### src/rtl/code_defs_pkg.sv
// Shared PCS definitions: sync header encodings, RX link controller state
// encoding and counter widths.
package code_defs_pkg;

    localparam logic [1:0] SYNC_DATA = 2'b01;
    localparam logic [1:0] SYNC_CTRL = 2'b10;

    localparam int BER_CNT_W = 6;
    localparam int RST_CNT_W = 8;

    typedef enum logic [2:0] {
        RESET     = 3'd0,
        WAIT_XVER = 3'd1,
        WAIT_LOCK = 3'd2,
        LINK_UP   = 3'd3,
        HI_BER    = 3'd4
    } link_state_t;

    // Anything other than a data or control sync header is a header error.
    function automatic logic is_bad_header(input logic [1:0] hdr);
        return (hdr != SYNC_DATA) && (hdr != SYNC_CTRL);
    endfunction

endpackage

### src/rtl/pcs_link_ctrl_ber.sv
// High-BER monitor: fixed-length window timer, saturating bad sync header
// counter and hi_ber flag. Everything is held at zero while disabled.
module ber_monitor
    import code_defs_pkg::*;
#(
    parameter int BER_WINDOW = 40283,
    parameter int BER_THRESH = 16,
    parameter int CNT_W      = 16
) (
    input  logic                 i_clk,
    input  logic                 i_reset_n,
    input  logic                 i_enable,
    input  logic [1:0]           i_header,
    input  logic                 i_header_valid,
    output logic                 o_hi_ber,
    output logic                 o_hi_ber_nxt,
    output logic [BER_CNT_W-1:0] o_ber_count
);

    localparam logic [CNT_W-1:0] WIN_LAST = CNT_W'(BER_WINDOW - 1);

    logic [CNT_W-1:0]     win_tmr;
    logic [CNT_W-1:0]     win_nxt;
    logic [BER_CNT_W-1:0] cnt_base;
    logic [BER_CNT_W-1:0] cnt_nxt;
    logic                 hi_nxt;
    logic                 hi_keep;
    logic                 bad;
    logic                 wrap;

    function automatic logic [BER_CNT_W-1:0] sat_inc(input logic [BER_CNT_W-1:0] v);
        return (&v) ? v : v + 1'b1;
    endfunction

    assign bad  = i_header_valid && is_bad_header(i_header);
    assign wrap = (win_tmr == WIN_LAST);

    // A header error on the wrap clock belongs to the new window, so the
    // completed window's verdict uses the count before this clock.
    always_comb begin
        win_nxt  = '0;
        cnt_base = '0;
        cnt_nxt  = '0;
        hi_keep  = 1'b0;
        hi_nxt   = 1'b0;
        if (i_enable) begin
            win_nxt  = wrap ? '0 : win_tmr + 1'b1;
            cnt_base = wrap ? '0 : o_ber_count;
            cnt_nxt  = bad ? sat_inc(cnt_base) : cnt_base;
            hi_keep  = wrap ? (o_hi_ber && (int'(o_ber_count) >= BER_THRESH)) : o_hi_ber;
            hi_nxt   = hi_keep || (bad && (int'(cnt_nxt) == BER_THRESH));
        end
    end

    assign o_hi_ber_nxt = hi_nxt;

    always_ff @(posedge i_clk or negedge i_reset_n) begin
        if (!i_reset_n) begin
            win_tmr     <= '0;
            o_ber_count <= '0;
            o_hi_ber    <= 1'b0;
        end else begin
            win_tmr     <= win_nxt;
            o_ber_count <= cnt_nxt;
            o_hi_ber    <= hi_nxt;
        end
    end

endmodule

### src/rtl/pcs_link_ctrl.sv
// RX link controller: sequences the PCS RX reset after transceiver bring-up,
// tracks block lock and high BER, and re-resets the RX path on timeout.
module pcs_link_ctrl
    import code_defs_pkg::*;
#(
    parameter int RESET_CYCLES = 16,
    parameter int BER_WINDOW   = 40283,
    parameter int BER_THRESH   = 16,
    parameter int LOCK_TIMEOUT = 65535,
    parameter int CNT_W        = 16
) (
    input  logic                 i_clk,
    input  logic                 i_reset_n,
    input  logic                 i_xver_rx_ready,
    input  logic                 i_block_lock,
    input  logic [1:0]           i_header,
    input  logic                 i_header_valid,
    output logic                 o_rx_reset,
    output logic                 o_link_up,
    output logic                 o_hi_ber,
    output logic [BER_CNT_W-1:0] o_ber_count,
    output logic [RST_CNT_W-1:0] o_reset_count
);

    localparam logic [CNT_W-1:0] RST_LAST = CNT_W'(RESET_CYCLES - 1);
    localparam logic [CNT_W-1:0] TO_LAST  = CNT_W'(LOCK_TIMEOUT - 1);

    link_state_t      state;
    link_state_t      state_nxt;
    logic [CNT_W-1:0] tmr;
    logic [CNT_W-1:0] tmr_nxt;
    logic             rc_inc;
    logic             lock_to;
    logic             rst_done;
    logic             up_state;
    logic             ber_en;
    logic             hi_ber_nxt;

    function automatic logic [RST_CNT_W-1:0] sat_inc(input logic [RST_CNT_W-1:0] v);
        return (&v) ? v : v + 1'b1;
    endfunction

    assign lock_to  = (tmr == TO_LAST);
    assign rst_done = (tmr == RST_LAST);
    assign up_state = (state == LINK_UP) || (state == HI_BER);

    // The monitor runs only while the link will remain up this clock, so it
    // starts from a clean window on entry and is wiped on every exit. This
    // does not depend on hi_ber, which keeps the loop through the monitor open.
    assign ber_en = up_state && i_xver_rx_ready && i_block_lock &&
                    !((state == HI_BER) && lock_to);

    ber_monitor #(
        .BER_WINDOW (BER_WINDOW),
        .BER_THRESH (BER_THRESH),
        .CNT_W      (CNT_W)
    ) u_ber (
        .i_clk          (i_clk),
        .i_reset_n      (i_reset_n),
        .i_enable       (ber_en),
        .i_header       (i_header),
        .i_header_valid (i_header_valid),
        .o_hi_ber       (o_hi_ber),
        .o_hi_ber_nxt   (hi_ber_nxt),
        .o_ber_count    (o_ber_count)
    );

    // Priority: transceiver loss, lock loss, timeout, then hi_ber change.
    always_comb begin
        state_nxt = state;
        rc_inc    = 1'b0;
        case (state)
            RESET: begin
                if (rst_done) state_nxt = WAIT_XVER;
            end
            WAIT_XVER: begin
                state_nxt = i_xver_rx_ready ? WAIT_LOCK : RESET;
            end
            WAIT_LOCK: begin
                if (!i_xver_rx_ready) begin
                    state_nxt = RESET;
                end else if (i_block_lock) begin
                    state_nxt = LINK_UP;
                end else if (lock_to) begin
                    state_nxt = RESET;
                    rc_inc    = 1'b1;
                end
            end
            LINK_UP: begin
                if (!i_xver_rx_ready) begin
                    state_nxt = RESET;
                end else if (!i_block_lock) begin
                    state_nxt = WAIT_LOCK;
                end else if (hi_ber_nxt) begin
                    state_nxt = HI_BER;
                end
            end
            HI_BER: begin
                if (!i_xver_rx_ready) begin
                    state_nxt = RESET;
                end else if (!i_block_lock) begin
                    state_nxt = WAIT_LOCK;
                end else if (lock_to) begin
                    state_nxt = RESET;
                    rc_inc    = 1'b1;
                end else if (!hi_ber_nxt) begin
                    state_nxt = LINK_UP;
                end
            end
            default: begin
                state_nxt = RESET;
            end
        endcase
    end

    // The shared timer restarts on every state change and idles where unused.
    assign tmr_nxt = ((state_nxt != state) || (state == LINK_UP) || (state == WAIT_XVER))
                   ? '0 : tmr + 1'b1;

    always_ff @(posedge i_clk or negedge i_reset_n) begin
        if (!i_reset_n) begin
            state         <= RESET;
            tmr           <= '0;
            o_rx_reset    <= 1'b1;
            o_link_up     <= 1'b0;
            o_reset_count <= '0;
        end else begin
            state      <= state_nxt;
            tmr        <= tmr_nxt;
            o_rx_reset <= (state_nxt == RESET) || (state_nxt == WAIT_XVER);
            o_link_up  <= (state_nxt == LINK_UP);
            if (rc_inc) o_reset_count <= sat_inc(o_reset_count);
        end
    end

endmodule

### config.mk
export PLATFORM = asap7
export DESIGN_NAME = pcs_link_ctrl
export DESIGN_NICKNAME = d
export VERILOG_FILES = /design/src/rtl/code_defs_pkg.sv /design/src/rtl/pcs_link_ctrl_ber.sv /design/src/rtl/pcs_link_ctrl.sv
export SDC_FILE = /design/constraint.sdc
export NUM_CORES = 1
export LEC_CHECK = 0
export ABC_AREA = 1
export CAP_MARGIN = 25
export CORE_MARGIN = 1
export CORE_UTILIZATION = 25
export CORNER = TC
export DETAILED_ROUTE_END_ITERATION = 8
export DONT_BUFFER_PORTS = 1
export GPL_TIMING_DRIVEN = 0
export REMOVE_ABC_BUFFERS = 1
export SYNTH_ARGS = -nofsm -noshare
export SYNTH_HDL_FRONTEND = slang
export SYNTH_SLANG_ARGS = --single-unit
### constraint.sdc
# times in ps, capacitances in fF
create_clock -name i_clk -period 790 [get_ports i_clk]
set_input_delay 79 -clock i_clk [delete_from_list [all_inputs] [get_ports i_clk]]
set_output_delay 79 -clock i_clk [all_outputs]
set_load 3 [all_outputs]
==> run metrics, run 1 <==
DR WL/cell 1.652 um; Crit. End Element register; peak supply drop 0.0007873 V; Hold WC Path Type input port to register; #FFs+latches synth 51; dominant cell type by area after synthesis DFFASRHQNx1; cell area power density 2834 mW/mm^2; largest net degree at the start of global routing 52; die area 256.0 um^2; P_leak 0.03991 uW; slew of the pin with the lowest slew margin 252.1 ps; ranking of synthesized cells by area DFFASRHQNx1 39%, NAND2x1 7.1%, NOR2x1 6.6%; final setup vio count 0; Site Rows 51; num ports 24; Simple-Gate Fraction of Synth Area 36.27%; input/output buffers 0; post-route ant nets 0; compound-cell area share of the yosys netlist 11.81%; Reg clk slew, reported paths 29 ps; Max Fclk 1886 MHz; Area Overhead vs Synth 12.29%; H-Tree Depth 2; initial DRC count 64; via count 2965; Post-synth top flop DFFASRHQNx1; max_slew headroom 21.20%; synthesized area per cell 0.1404 um^2; die height 16 um; TritonCTS Buffers 5; core area 191.8 um^2; largest family of logic cells by synthesized area simple AND/OR/NAND/NOR gates; Skew-Pair Late Insertion Delay 60 ps; Mapped Area 49.00 um^2; share of cells above drive strength 1 21.43%; CTS tree done; max_cap viols 0; final instance area 55.02 um^2; ys async rst share 100.0%; count leader, synth INVx1; YS warnings 1; Final min period 530.2 ps; synth cell count leaders 54 x INVx1, 51 x DFFASRHQNx1, 40 x NAND2x1, 37 x NOR2x1, 20 x AND3x1; Slew Viols, Final 0; GP Congestion 0.5469; total iterations of the first detailed-routing run 4; Synth top area share 39.45%; Fin. Hold Viols 0; clk sinks 51; Ant. Diodes 0; DRT Wirelength 839 um; status finished, final reports clean; via/cell ratio 5.837; total grt overflow 0; nets@finish 412; Setup crit start kind register; Clock Tree Buf Depth 2; register area share after synthesis 39.45%; DRC viols 0; Crit Path Class register to register; post-synthesis xor/xnor area fraction 5.564%; Gates resized, CTS repair 0; RSZ-0062 raised after global routing no; CP required 842 ps; Placement Cell Area 54.02 um^2; initial core utilization 25.54%; DP HPWL 634.2 um; Mapped Cells 349; first-pass GRT wire length 1.398 mm; adder-cell area share of the yosys netlist 0%; vias in the first global route 2900; clk_skew 4.546 ps; final critical-path share of the clock period 67.12%; arrival time worst endpoint 582 ps; Die Span X 16 um; synth unique cells 31; GRT Resource Usage Total 4.153%; Setup TNS Final 0 ps; CTS root buffer BUFx4; crit path max fanout 16
-- critical path: stages, from the launching register on --
cell and delay, ps:
DFFASRHQNx1 82, INVx3 20, NOR2x2 14, NAND2x2 15, NOR2x2 17, AOI21x1 36, NAND2x2 20, NOR2x1 22
NOR3x1 26, NOR2x1 23, NOR2x1 17, NAND2x1 16, AOI21x1 22, AOI21x1 23, AOI21x1 20, XOR2x2 109
NOR3x1 33
-- cell type report --
type	count	area, um^2
fillers	869	136.8
multi-input cells	232	26.29
flip-flops and latches	51	19.33
well taps	102	2.974
inverters	61	2.785
tie cells	51	2.231
clock buffers	8	0.9331
repair buffers	3	0.4811
-- repair_timing --
item | CTS | global route
hold endpoints to repair | 51 | 0
hold buffers | 1 | 0
setup buffers | 0 | 0
-- cells by family (layout without fill, tap and decap cells) --
family | Yosys count | after routing
AND/OR/NAND/NOR | 160 | 160
XOR/XNOR | 17 | 17
other | 1 | 51
AO/OA/AOI/OAI | 55 | 55
buffers and inverters | 65 | 72
flip-flops | 51 | 51
-- worst paths after layout --
check | startpoint | endpoint | slack (ps) | depth (start not counted)
setup / recovery | u_ber.win_tmr[14] | tmr[2] | 260 | 16
hold reg to reg | o_reset_count[3] | o_reset_count[3] | 62 | 1
min in group asynchronous | i_reset_n | u_ber.win_tmr[1] | 58 | 1
setup reg to reg | u_ber.win_tmr[14] | tmr[2] | 260 | 16
max in group asynchronous | i_reset_n | o_rx_reset | 621 | 1
hold / removal | i_xver_rx_ready | state[1] | 35 | 3
-- power breakdown --
group	internal (uW)	switching (uW)
clock	21.2	24.3
sequential	54.3	6.58
combinational	21.6	28.0
-- through the flow --
stage	total power, uW	util [%]	hold WS (ps)	cells	setup WS [ps]
after floorplan	103.8	-	52.33	395	274.0
after global placement	107.1	27.94	59.61	497	214.6
after detailed placement	110.7	28.16	59.53	499	260.4
after CTS	157.8	28.68	32.65	508	255.3
after global routing	163.1	28.68	31.11	508	233.8
final	155.9	28.68	35.26	508	259.8
-- state kept, by name, summed over array words and instances (netlist names) --
signal and count:
tmr 16, o_reset_count 8, o_link_up 1, state 3, u_ber.win_tmr 16, o_rx_reset 1, u_ber.o_ber_count 6
-- cell usage in the layout, fill, tap and decap left out, drive strengths merged --
cell / Yosys / final
INV: 61 / 61
DFFASRHQN: 51 / 51
TIEHI: 1 / 51
NAND2: 44 / 44
NOR2: 41 / 41
AND3: 20 / 20
NOR3: 18 / 18
OA21: 15 / 15
AND2: 15 / 15
AO21: 14 / 14
XOR2: 13 / 13
OAI21: 12 / 12
AOI21: 12 / 12
BUF: 4 / 11
AND4: 6 / 6
NAND3: 5 / 5
AND5: 4 / 4
XNOR2: 4 / 4
OR2: 2 / 2
OR4: 2 / 2
OA211: 2 / 2
OR3: 2 / 2
OR5: 1 / 1
-- routing by layer --
| layer | share of wire [%] | global-route usage (%) | wire length, um | vias up |
|---|---|---|---|---|
| M4 | 5.2 | 1.482 | 44 | 24 |
| M6 | 0 | 0 | 0 | 0 |
| M2 | 42 | 9.411 | 350 | 1695 |
| M5 | 1.8 | 0.9889 | 15 | 0 |
| M7 | 0 | 0 | 0 | - |
| M1 | - | - | - | 1164 |
| M3 | 51 | 8.316 | 429 | 82 |
Power figures use the tool's default switching activity.
==> run 2, diff against run 1 <==
- clock period: 790 -> 530 ps (I/O delays scaled with it)
==> run metrics, run 2 (synthesis gave the netlist of run 1 again) <==
Reg power frac 38.5% (-0.5 points); GRT Resource Usage Total 4.174% (+0.021 points); Fin Hold WS 9.166 ps (-26.09 ps); most common cell after layout, fill and taps aside INVx1; Area Overhead vs Synth 12.94%; DP HPWL 634.2 um (unchanged); arrival time worst endpoint 536 ps (-46 ps); initial core utilization 25.54% (unchanged); cell area power density 4261 mW/mm^2 (+50%); clk sinks 51 (unchanged); clk_skew 4.757 ps (+0.2109 ps); Crit Path Class register to register; die height 16 um (unchanged); max_cap viols 0 (unchanged); first-pass GRT wire length 1.403 mm (+0.36%); RSZ-0062 raised after global routing no; Crit. End Element register; Non-Filler Instances 511 (+0.59%); critical path's top delay family simple AND/OR/NAND/NOR gates; DR WL/cell 1.648 um (-0.23%); slew of the pin with the lowest slew margin 251.4 ps (-0.7075 ps); WP buf/inv 3 (+2); initial DRC count 79 (+23%); status finished, final reports clean; core area 191.8 um^2 (unchanged); critical-path cell list NOR2x1, AND5x1, AND2x2, INVx1, NAND2x1, AO21x1, INVx1, OAI21x1, AOI21x1, AOI21x1, OAI21x1, BUFx10, NOR3x1; post-layout util 28.85% (+0.17 points); combinational fraction of design power 32.8% (+1.0 points); Site Rows 51 (unchanged); largest net degree at the start of global routing 52 (unchanged); num ports 24 (unchanged); Skew-Pair Late Insertion Delay 60 ps (about the same); total iterations of the first detailed-routing run 4 (unchanged); H-Tree Depth 2 (unchanged); Placement Cell Area 54.02 um^2 (unchanged); vias in the first global route 2917 (+0.59%); Ant. Diodes 0 (unchanged); Sw Ratio 37.39% (-0.34 points); Seq. cell area 19.33 um^2 (unchanged); placed cell count 499 (unchanged); final setup vio count 0 (unchanged); most frequent cells in the layout 54 x INVx1, 51 x DFFASRHQNx1, 51 x TIEHIx1, 40 x NAND2x1, 37 x NOR2x1; Die Span X 16 um (unchanged); largest registers tmr x16, u_ber.win_tmr x16, o_reset_count x8; P_leak 0.04064 uW (+1.8%); via/cell ratio 5.798 (-0.65%); total grt overflow 0 (unchanged); Hold WC Path Type input port to register; CTS root buffer BUFx4; Final min period 494.1 ps (-36.15 ps); via count 2963 (-0.067%); Reg clk slew, reported paths 28 ps (about the same); Fin. Hold Viols 0 (unchanged); CTS tree done; input/output buffers 0 (unchanged); GP Congestion 0.5469 (unchanged); NetSw 88.17 uW (+50%); crit path max fanout 9 (-7); DRC viols 0 (unchanged); Setup crit start kind register; share of cells above drive strength 1 22.00% (+0.58 points); area of the multi-input gates 26.29 um^2 (unchanged); Slew Viols, Final 0 (unchanged); P_int 147.6 uW (+52%); DRT Wirelength 842 um (+0.36%); final instance area 55.35 um^2 (+0.58%); Worst path slowest cell DFFASRHQNx1; fill count 871 (+0.23%); peak supply drop 0.001176 V (+49%); TritonCTS Buffers 5 (unchanged); final critical-path share of the clock period 93.22% (+26 points); Max Fclk 2024 MHz (+7.3%); die area 256.0 um^2 (unchanged); CP peak stage delay 77 ps (-32 ps); Clock Tree Buf Depth 2 (unchanged); max_slew headroom 21.43% (+0.22 points); nets@finish 415 (+0.73%); post-route ant nets 0 (unchanged); CP required 572 ps (-270 ps); clock power share 28.8% (-0.4 points)
==> run 2: cell count changes in the layout (fill, tap and decap cells not counted), sizes merged <==
cell / previous run / this run
BUF: 11 / 14
==> run 2: layer usage <==
layer / GRT usage [%] / up-vias / wire [um]
M1: - / 1171 / -
M2: 9.397 / 1697 / 348
M3: 8.420 / 73 / 434
M4: 1.482 / 22 / 44
M5: 0.9889 / 0 / 15
M6: 0 / 0 / 0
M7: 0 / - / 0
==> run 2: worst paths after layout <==
path	start	endpoint	slack, ps	cells past startpoint
worst max-delay path	tmr[4]	tmr[0]	36	13
worst min-delay path	i_xver_rx_ready	state[1]	9	3
worst max register to register	tmr[4]	tmr[0]	36	13
worst min register to register	o_reset_count[3]	o_reset_count[3]	62	1
max in group asynchronous	i_reset_n	o_rx_reset	388	1
min in group asynchronous	i_reset_n	u_ber.win_tmr[1]	32	1
==> run 2: worst register-to-register path: cells and delay by family, from the launching register on <==
kind,cells,stage delay [ps]
flops,1,77
compound gates,5,138
simple gates,5,154
buf+inv,3,109
==> run 2: layout make-up <==
type,count,share of cell area [%]
Tie cell,51,4.031
Multi-Input combinational cell,232,47.50
Inverter,61,5.032
Sequential cell,51,34.93
Tap cell,102,5.374
Timing Repair Buffer,6,1.449
Clock buffer,8,1.686
==> run 2: repair_timing <==
action,CTS,global route
setup buffers,3,0
gates resized for setup,0,0
endpoints found under the setup margin,7,0
hold endpoints to repair,51,0
hold buffers,1,0
==> run 2: through the flow <==
step	setup slack, ps	power (uW)	TNS, ps
finish	35.91	235.8	0
global route	12.79	246.8	0
CTS	34.15	238.7	0
detailed placement	0.3734	164.9	0
global placement	-45.43	159.7	-552.5
floorplan	13.99	154.6	0
==> run 2: power by group through the flow <==
stage	sequential [uW]	combinational [uW]	clock, uW
detailed placement	93.4	71.5	0
global route	91.6	81.4	73.8
global placement	93.1	66.6	0
finish	90.7	77.2	67.9
CTS	91.0	77.7	70.0
floorplan	91.8	62.9	0
==> run 3, diff against run 2 <==
- CELL_PAD_IN_SITES_DETAIL_PLACEMENT: unset -> 0
- CELL_PAD_IN_SITES_GLOBAL_PLACEMENT: unset -> 2
- PLACE_DENSITY_LB_ADDON: unset -> 0.1
- SYNTH_HIERARCHICAL: unset -> 1
- SYNTH_MINIMUM_KEEP_SIZE: unset -> 0
==> run metrics, run 3 <==
status finished, final reports clean; first-pass GRT wire length 1.524 mm (+8.6%); via count 3061 (+3.3%); #FFs+latches synth 52 (+2.0%); Final min period 492.3 ps (-1.776 ps); count leader, synth DFFASRHQNx1; Die Span X 16.35 um (+2.2%); peak supply drop 0.001227 V (+4.3%); Non-Filler Instances 530 (+3.7%); dominant cell type by area after synthesis DFFASRHQNx1; P_leak 0.03877 uW (-4.6%); clock power share 26.7% (-2.1 points); Setup crit start kind register; Max Fclk 2031 MHz (+0.36%); register area share after synthesis 38.31% (-1.1 points); nets@finish 432 (+4.1%); largest registers tmr x16, u_ber/win_tmr x16, o_reset_count x8; TritonCTS Buffers 5 (unchanged); most frequent cells in the layout 52 x DFFASRHQNx1, 52 x TIEHIx1, 47 x INVx1, 47 x NOR2x1, 43 x NAND2x1; Area Overhead vs Synth 11.84%; Mapped Area 51.45 um^2 (+5.0%); critical-path cell list NAND2x2, NOR2x2, NAND2x2, OAI21x1, NOR2x2, NAND2x2, NAND3x2, NOR2x2, NAND2x1, AOI21x1, INVx1, NAND2x2, AOI21x1, NOR2x1, AOI21x1, OAI21x1, BUFx3, NOR3x1; NetSw 110.8 uW (+26%); H-Tree Depth 2 (unchanged); Reg power frac 35.9% (-2.6 points); CTS tree done; Crit. End Element register; post-route ant nets 0 (unchanged); synth cell count leaders 52 x DFFASRHQNx1, 48 x INVx1, 47 x NOR2x1, 43 x NAND2x1, 20 x NOR3x1; most used cell, CP NAND2x2; DRC viols 0 (unchanged); final instance area 57.55 um^2 (+4.0%); total iterations of the first detailed-routing run 3 (-1); synth unique cells 33 (+6.5%); Crit Path Class register to register; DP HPWL 707.7 um (+12%); max_cap viols 0 (unchanged); Hold Crit Start i_xver_rx_ready; core area 200.9 um^2 (+4.7%); YS warnings 33 (+32); reg2reg start u_ber/win_tmr[0]; arrival time worst endpoint 536 ps (about the same); DR WL/cell 1.804 um (+9.5%); beginning of the critical path u_ber/win_tmr[0]; Skew-Pair Late Insertion Delay 62 ps (about the same); combinational fraction of design power 37.4% (+4.6 points); Worst path slowest cell DFFASRHQNx1; vias in the first global route 2971 (+1.9%); Fin Hold WS 3.947 ps (-5.219 ps); CTS root buffer BUFx4; die height 16.35 um (+2.2%); Placement Cell Area 56.19 um^2 (+4.0%); die area 267.2 um^2 (+4.4%); initial core utilization 25.61% (+0.067 points); slew of the pin with the lowest slew margin 251.9 ps (+0.4172 ps); P_int 141.0 uW (-4.5%); share of cells above drive strength 1 21.36% (-0.64 points); final setup vio count 0 (unchanged); Final Power 251.8 uW (+6.8%); fill count 981 (+13%); placed cell count 517 (+3.6%); initial DRC count 85 (+7.6%); Mapped Cells 367 (+5.2%); GP Congestion 0.5229 (-4.4%); CP required 574 ps (+2 ps); via/cell ratio 5.775 (-0.40%); DRT Wirelength 956 um (+14%); Fin. Hold Viols 0 (unchanged); Ant. Diodes 0 (unchanged); input/output buffers 0 (unchanged); clk_skew 5.419 ps (+0.6618 ps); num ports 24 (unchanged); max_slew headroom 21.29% (-0.13 points); FF-to-FF path depth 18 (+5); ys async rst share 100.0% (unchanged); Sw Ratio 44.00% (+6.6 points); clk sinks 52 (+2.0%); GRT Resource Usage Total 4.574% (+0.40 points); crit path max fanout 6 (-3); ranking of synthesized cells by area DFFASRHQNx1 38%, NOR2x1 8.0%, NAND2x1 7.3%; RSZ-0062 raised after global routing no; Slew Viols, Final 0 (unchanged); Hold WC Path Type input port to register; R2R Path End tmr[4]; reg-to-reg slack, setup 38 ps (+2 ps); final critical-path share of the clock period 92.89% (-0.34 points); Clock Tree Buf Depth 2 (unchanged); Reg clk slew, reported paths 32 ps (+5 ps); Site Rows 52 (+2.0%); total grt overflow 0 (unchanged); Post-synth top flop DFFASRHQNx1; hold worst-path end state[1]; worst setup margin 37.69 ps (+1.776 ps); largest net degree at the start of global routing 53 (+1.9%); Synth top area share 38.31% (-1.1 points); cell area power density 4375 mW/mm^2 (+2.7%); count of cells along the worst hold path 3 (unchanged); CP peak stage delay 99 ps (+22 ps); synthesized area per cell 0.1402 um^2 (-0.15%); dpl ws -67.02 ps (-67.39 ps)
-- run 3: cell types whose count changed after synthesis, sizes merged, moves of 3 or more --
cell	delta
NOR2	+15
AOI21	+3
AO21	+4
NOR3	+5
INV	-3
OA21	-7
XOR2	-3
AND3	-8
OAI21	+6
AND2	+3
AND5	-3
NAND2	+6
-- run 3: final cells by class --
| type | count | area [um^2] | area share, % |
|---|---|---|---|
| clock inverters | 2 | 0.1604 | 0.2787 |
| tie cells | 52 | 2.274 | 3.952 |
| clock buffers | 6 | 0.7144 | 1.241 |
| flip-flops and latches | 52 | 19.71 | 34.25 |
| inverters | 58 | 2.741 | 4.763 |
| well taps | 104 | 3.033 | 5.270 |
| multi-input cells | 250 | 28.24 | 49.08 |
| repair buffers | 6 | 0.6707 | 1.165 |
-- run 3: power groups by stage --
| stage | clock [uW] | sequential, uW | combinational (uW) |
|---|---|---|---|
| finish | 67.2 | 90.3 | 94.2 |
| global route | 73.9 | 91.2 | 99.9 |
| CTS | 70.8 | 90.5 | 95.7 |
| detailed placement | 0 | 93.0 | 84.6 |
| global placement | 0 | 93.1 | 80.5 |
| floorplan | 0 | 91.8 | 71.9 |
-- run 3: layer usage --
metal  wire length [um]  track usage (%)  vias up
M6                    0                0        0
M3                  465            9.063       52
M2                  419            10.42     1773
M5                   21            1.210        0
M4                   50            1.609       23
M7                    0                0        -
M1                    -                -     1213
-- run 3: worst max-delay path by stage --
stage	to
after floorplan	tmr[0]
after global placement	tmr[2]
after detailed placement	tmr[12]
after CTS	tmr[4]
after global routing	tmr[12]
final	tmr[4]
-- run 3: logic make-up after synthesis --
logic type,Yosys count,synth area share (%)
and+or+nand+nor,173,37.06
other,2,0.1700
buffers and inverters,63,6.631
xor gates and xnor gates,16,4.987
AOI/OAI and AO/OA,61,12.84
DFF,52,38.31
-- run 3: worst max-delay path: cells and delay by family, from the launching register on --
kind	cells	cell delay [ps]
DFF	1	99
and+or+nand+nor	11	204
AOI/OAI and AO/OA	5	101
buffers and inverters	2	63
-- run 3: what timing repair did --
item | in CTS | in global routing
setup buffers | 3 | 0
endpoints found under the setup margin | 16 | 0
hold endpoints to repair | 53 | 0
gates resized for setup | 1 | 0
hold buffers | 2 | 0
-- run 3: stage by stage --
step / util [%] / setup TNS [ps]
after floorplan: - / 0
after CTS: 28.64 / 0
after global routing: 28.64 / 0
after detailed placement: 27.97 / -1047
after global placement: 27.87 / -1066
final: 28.64 / 0
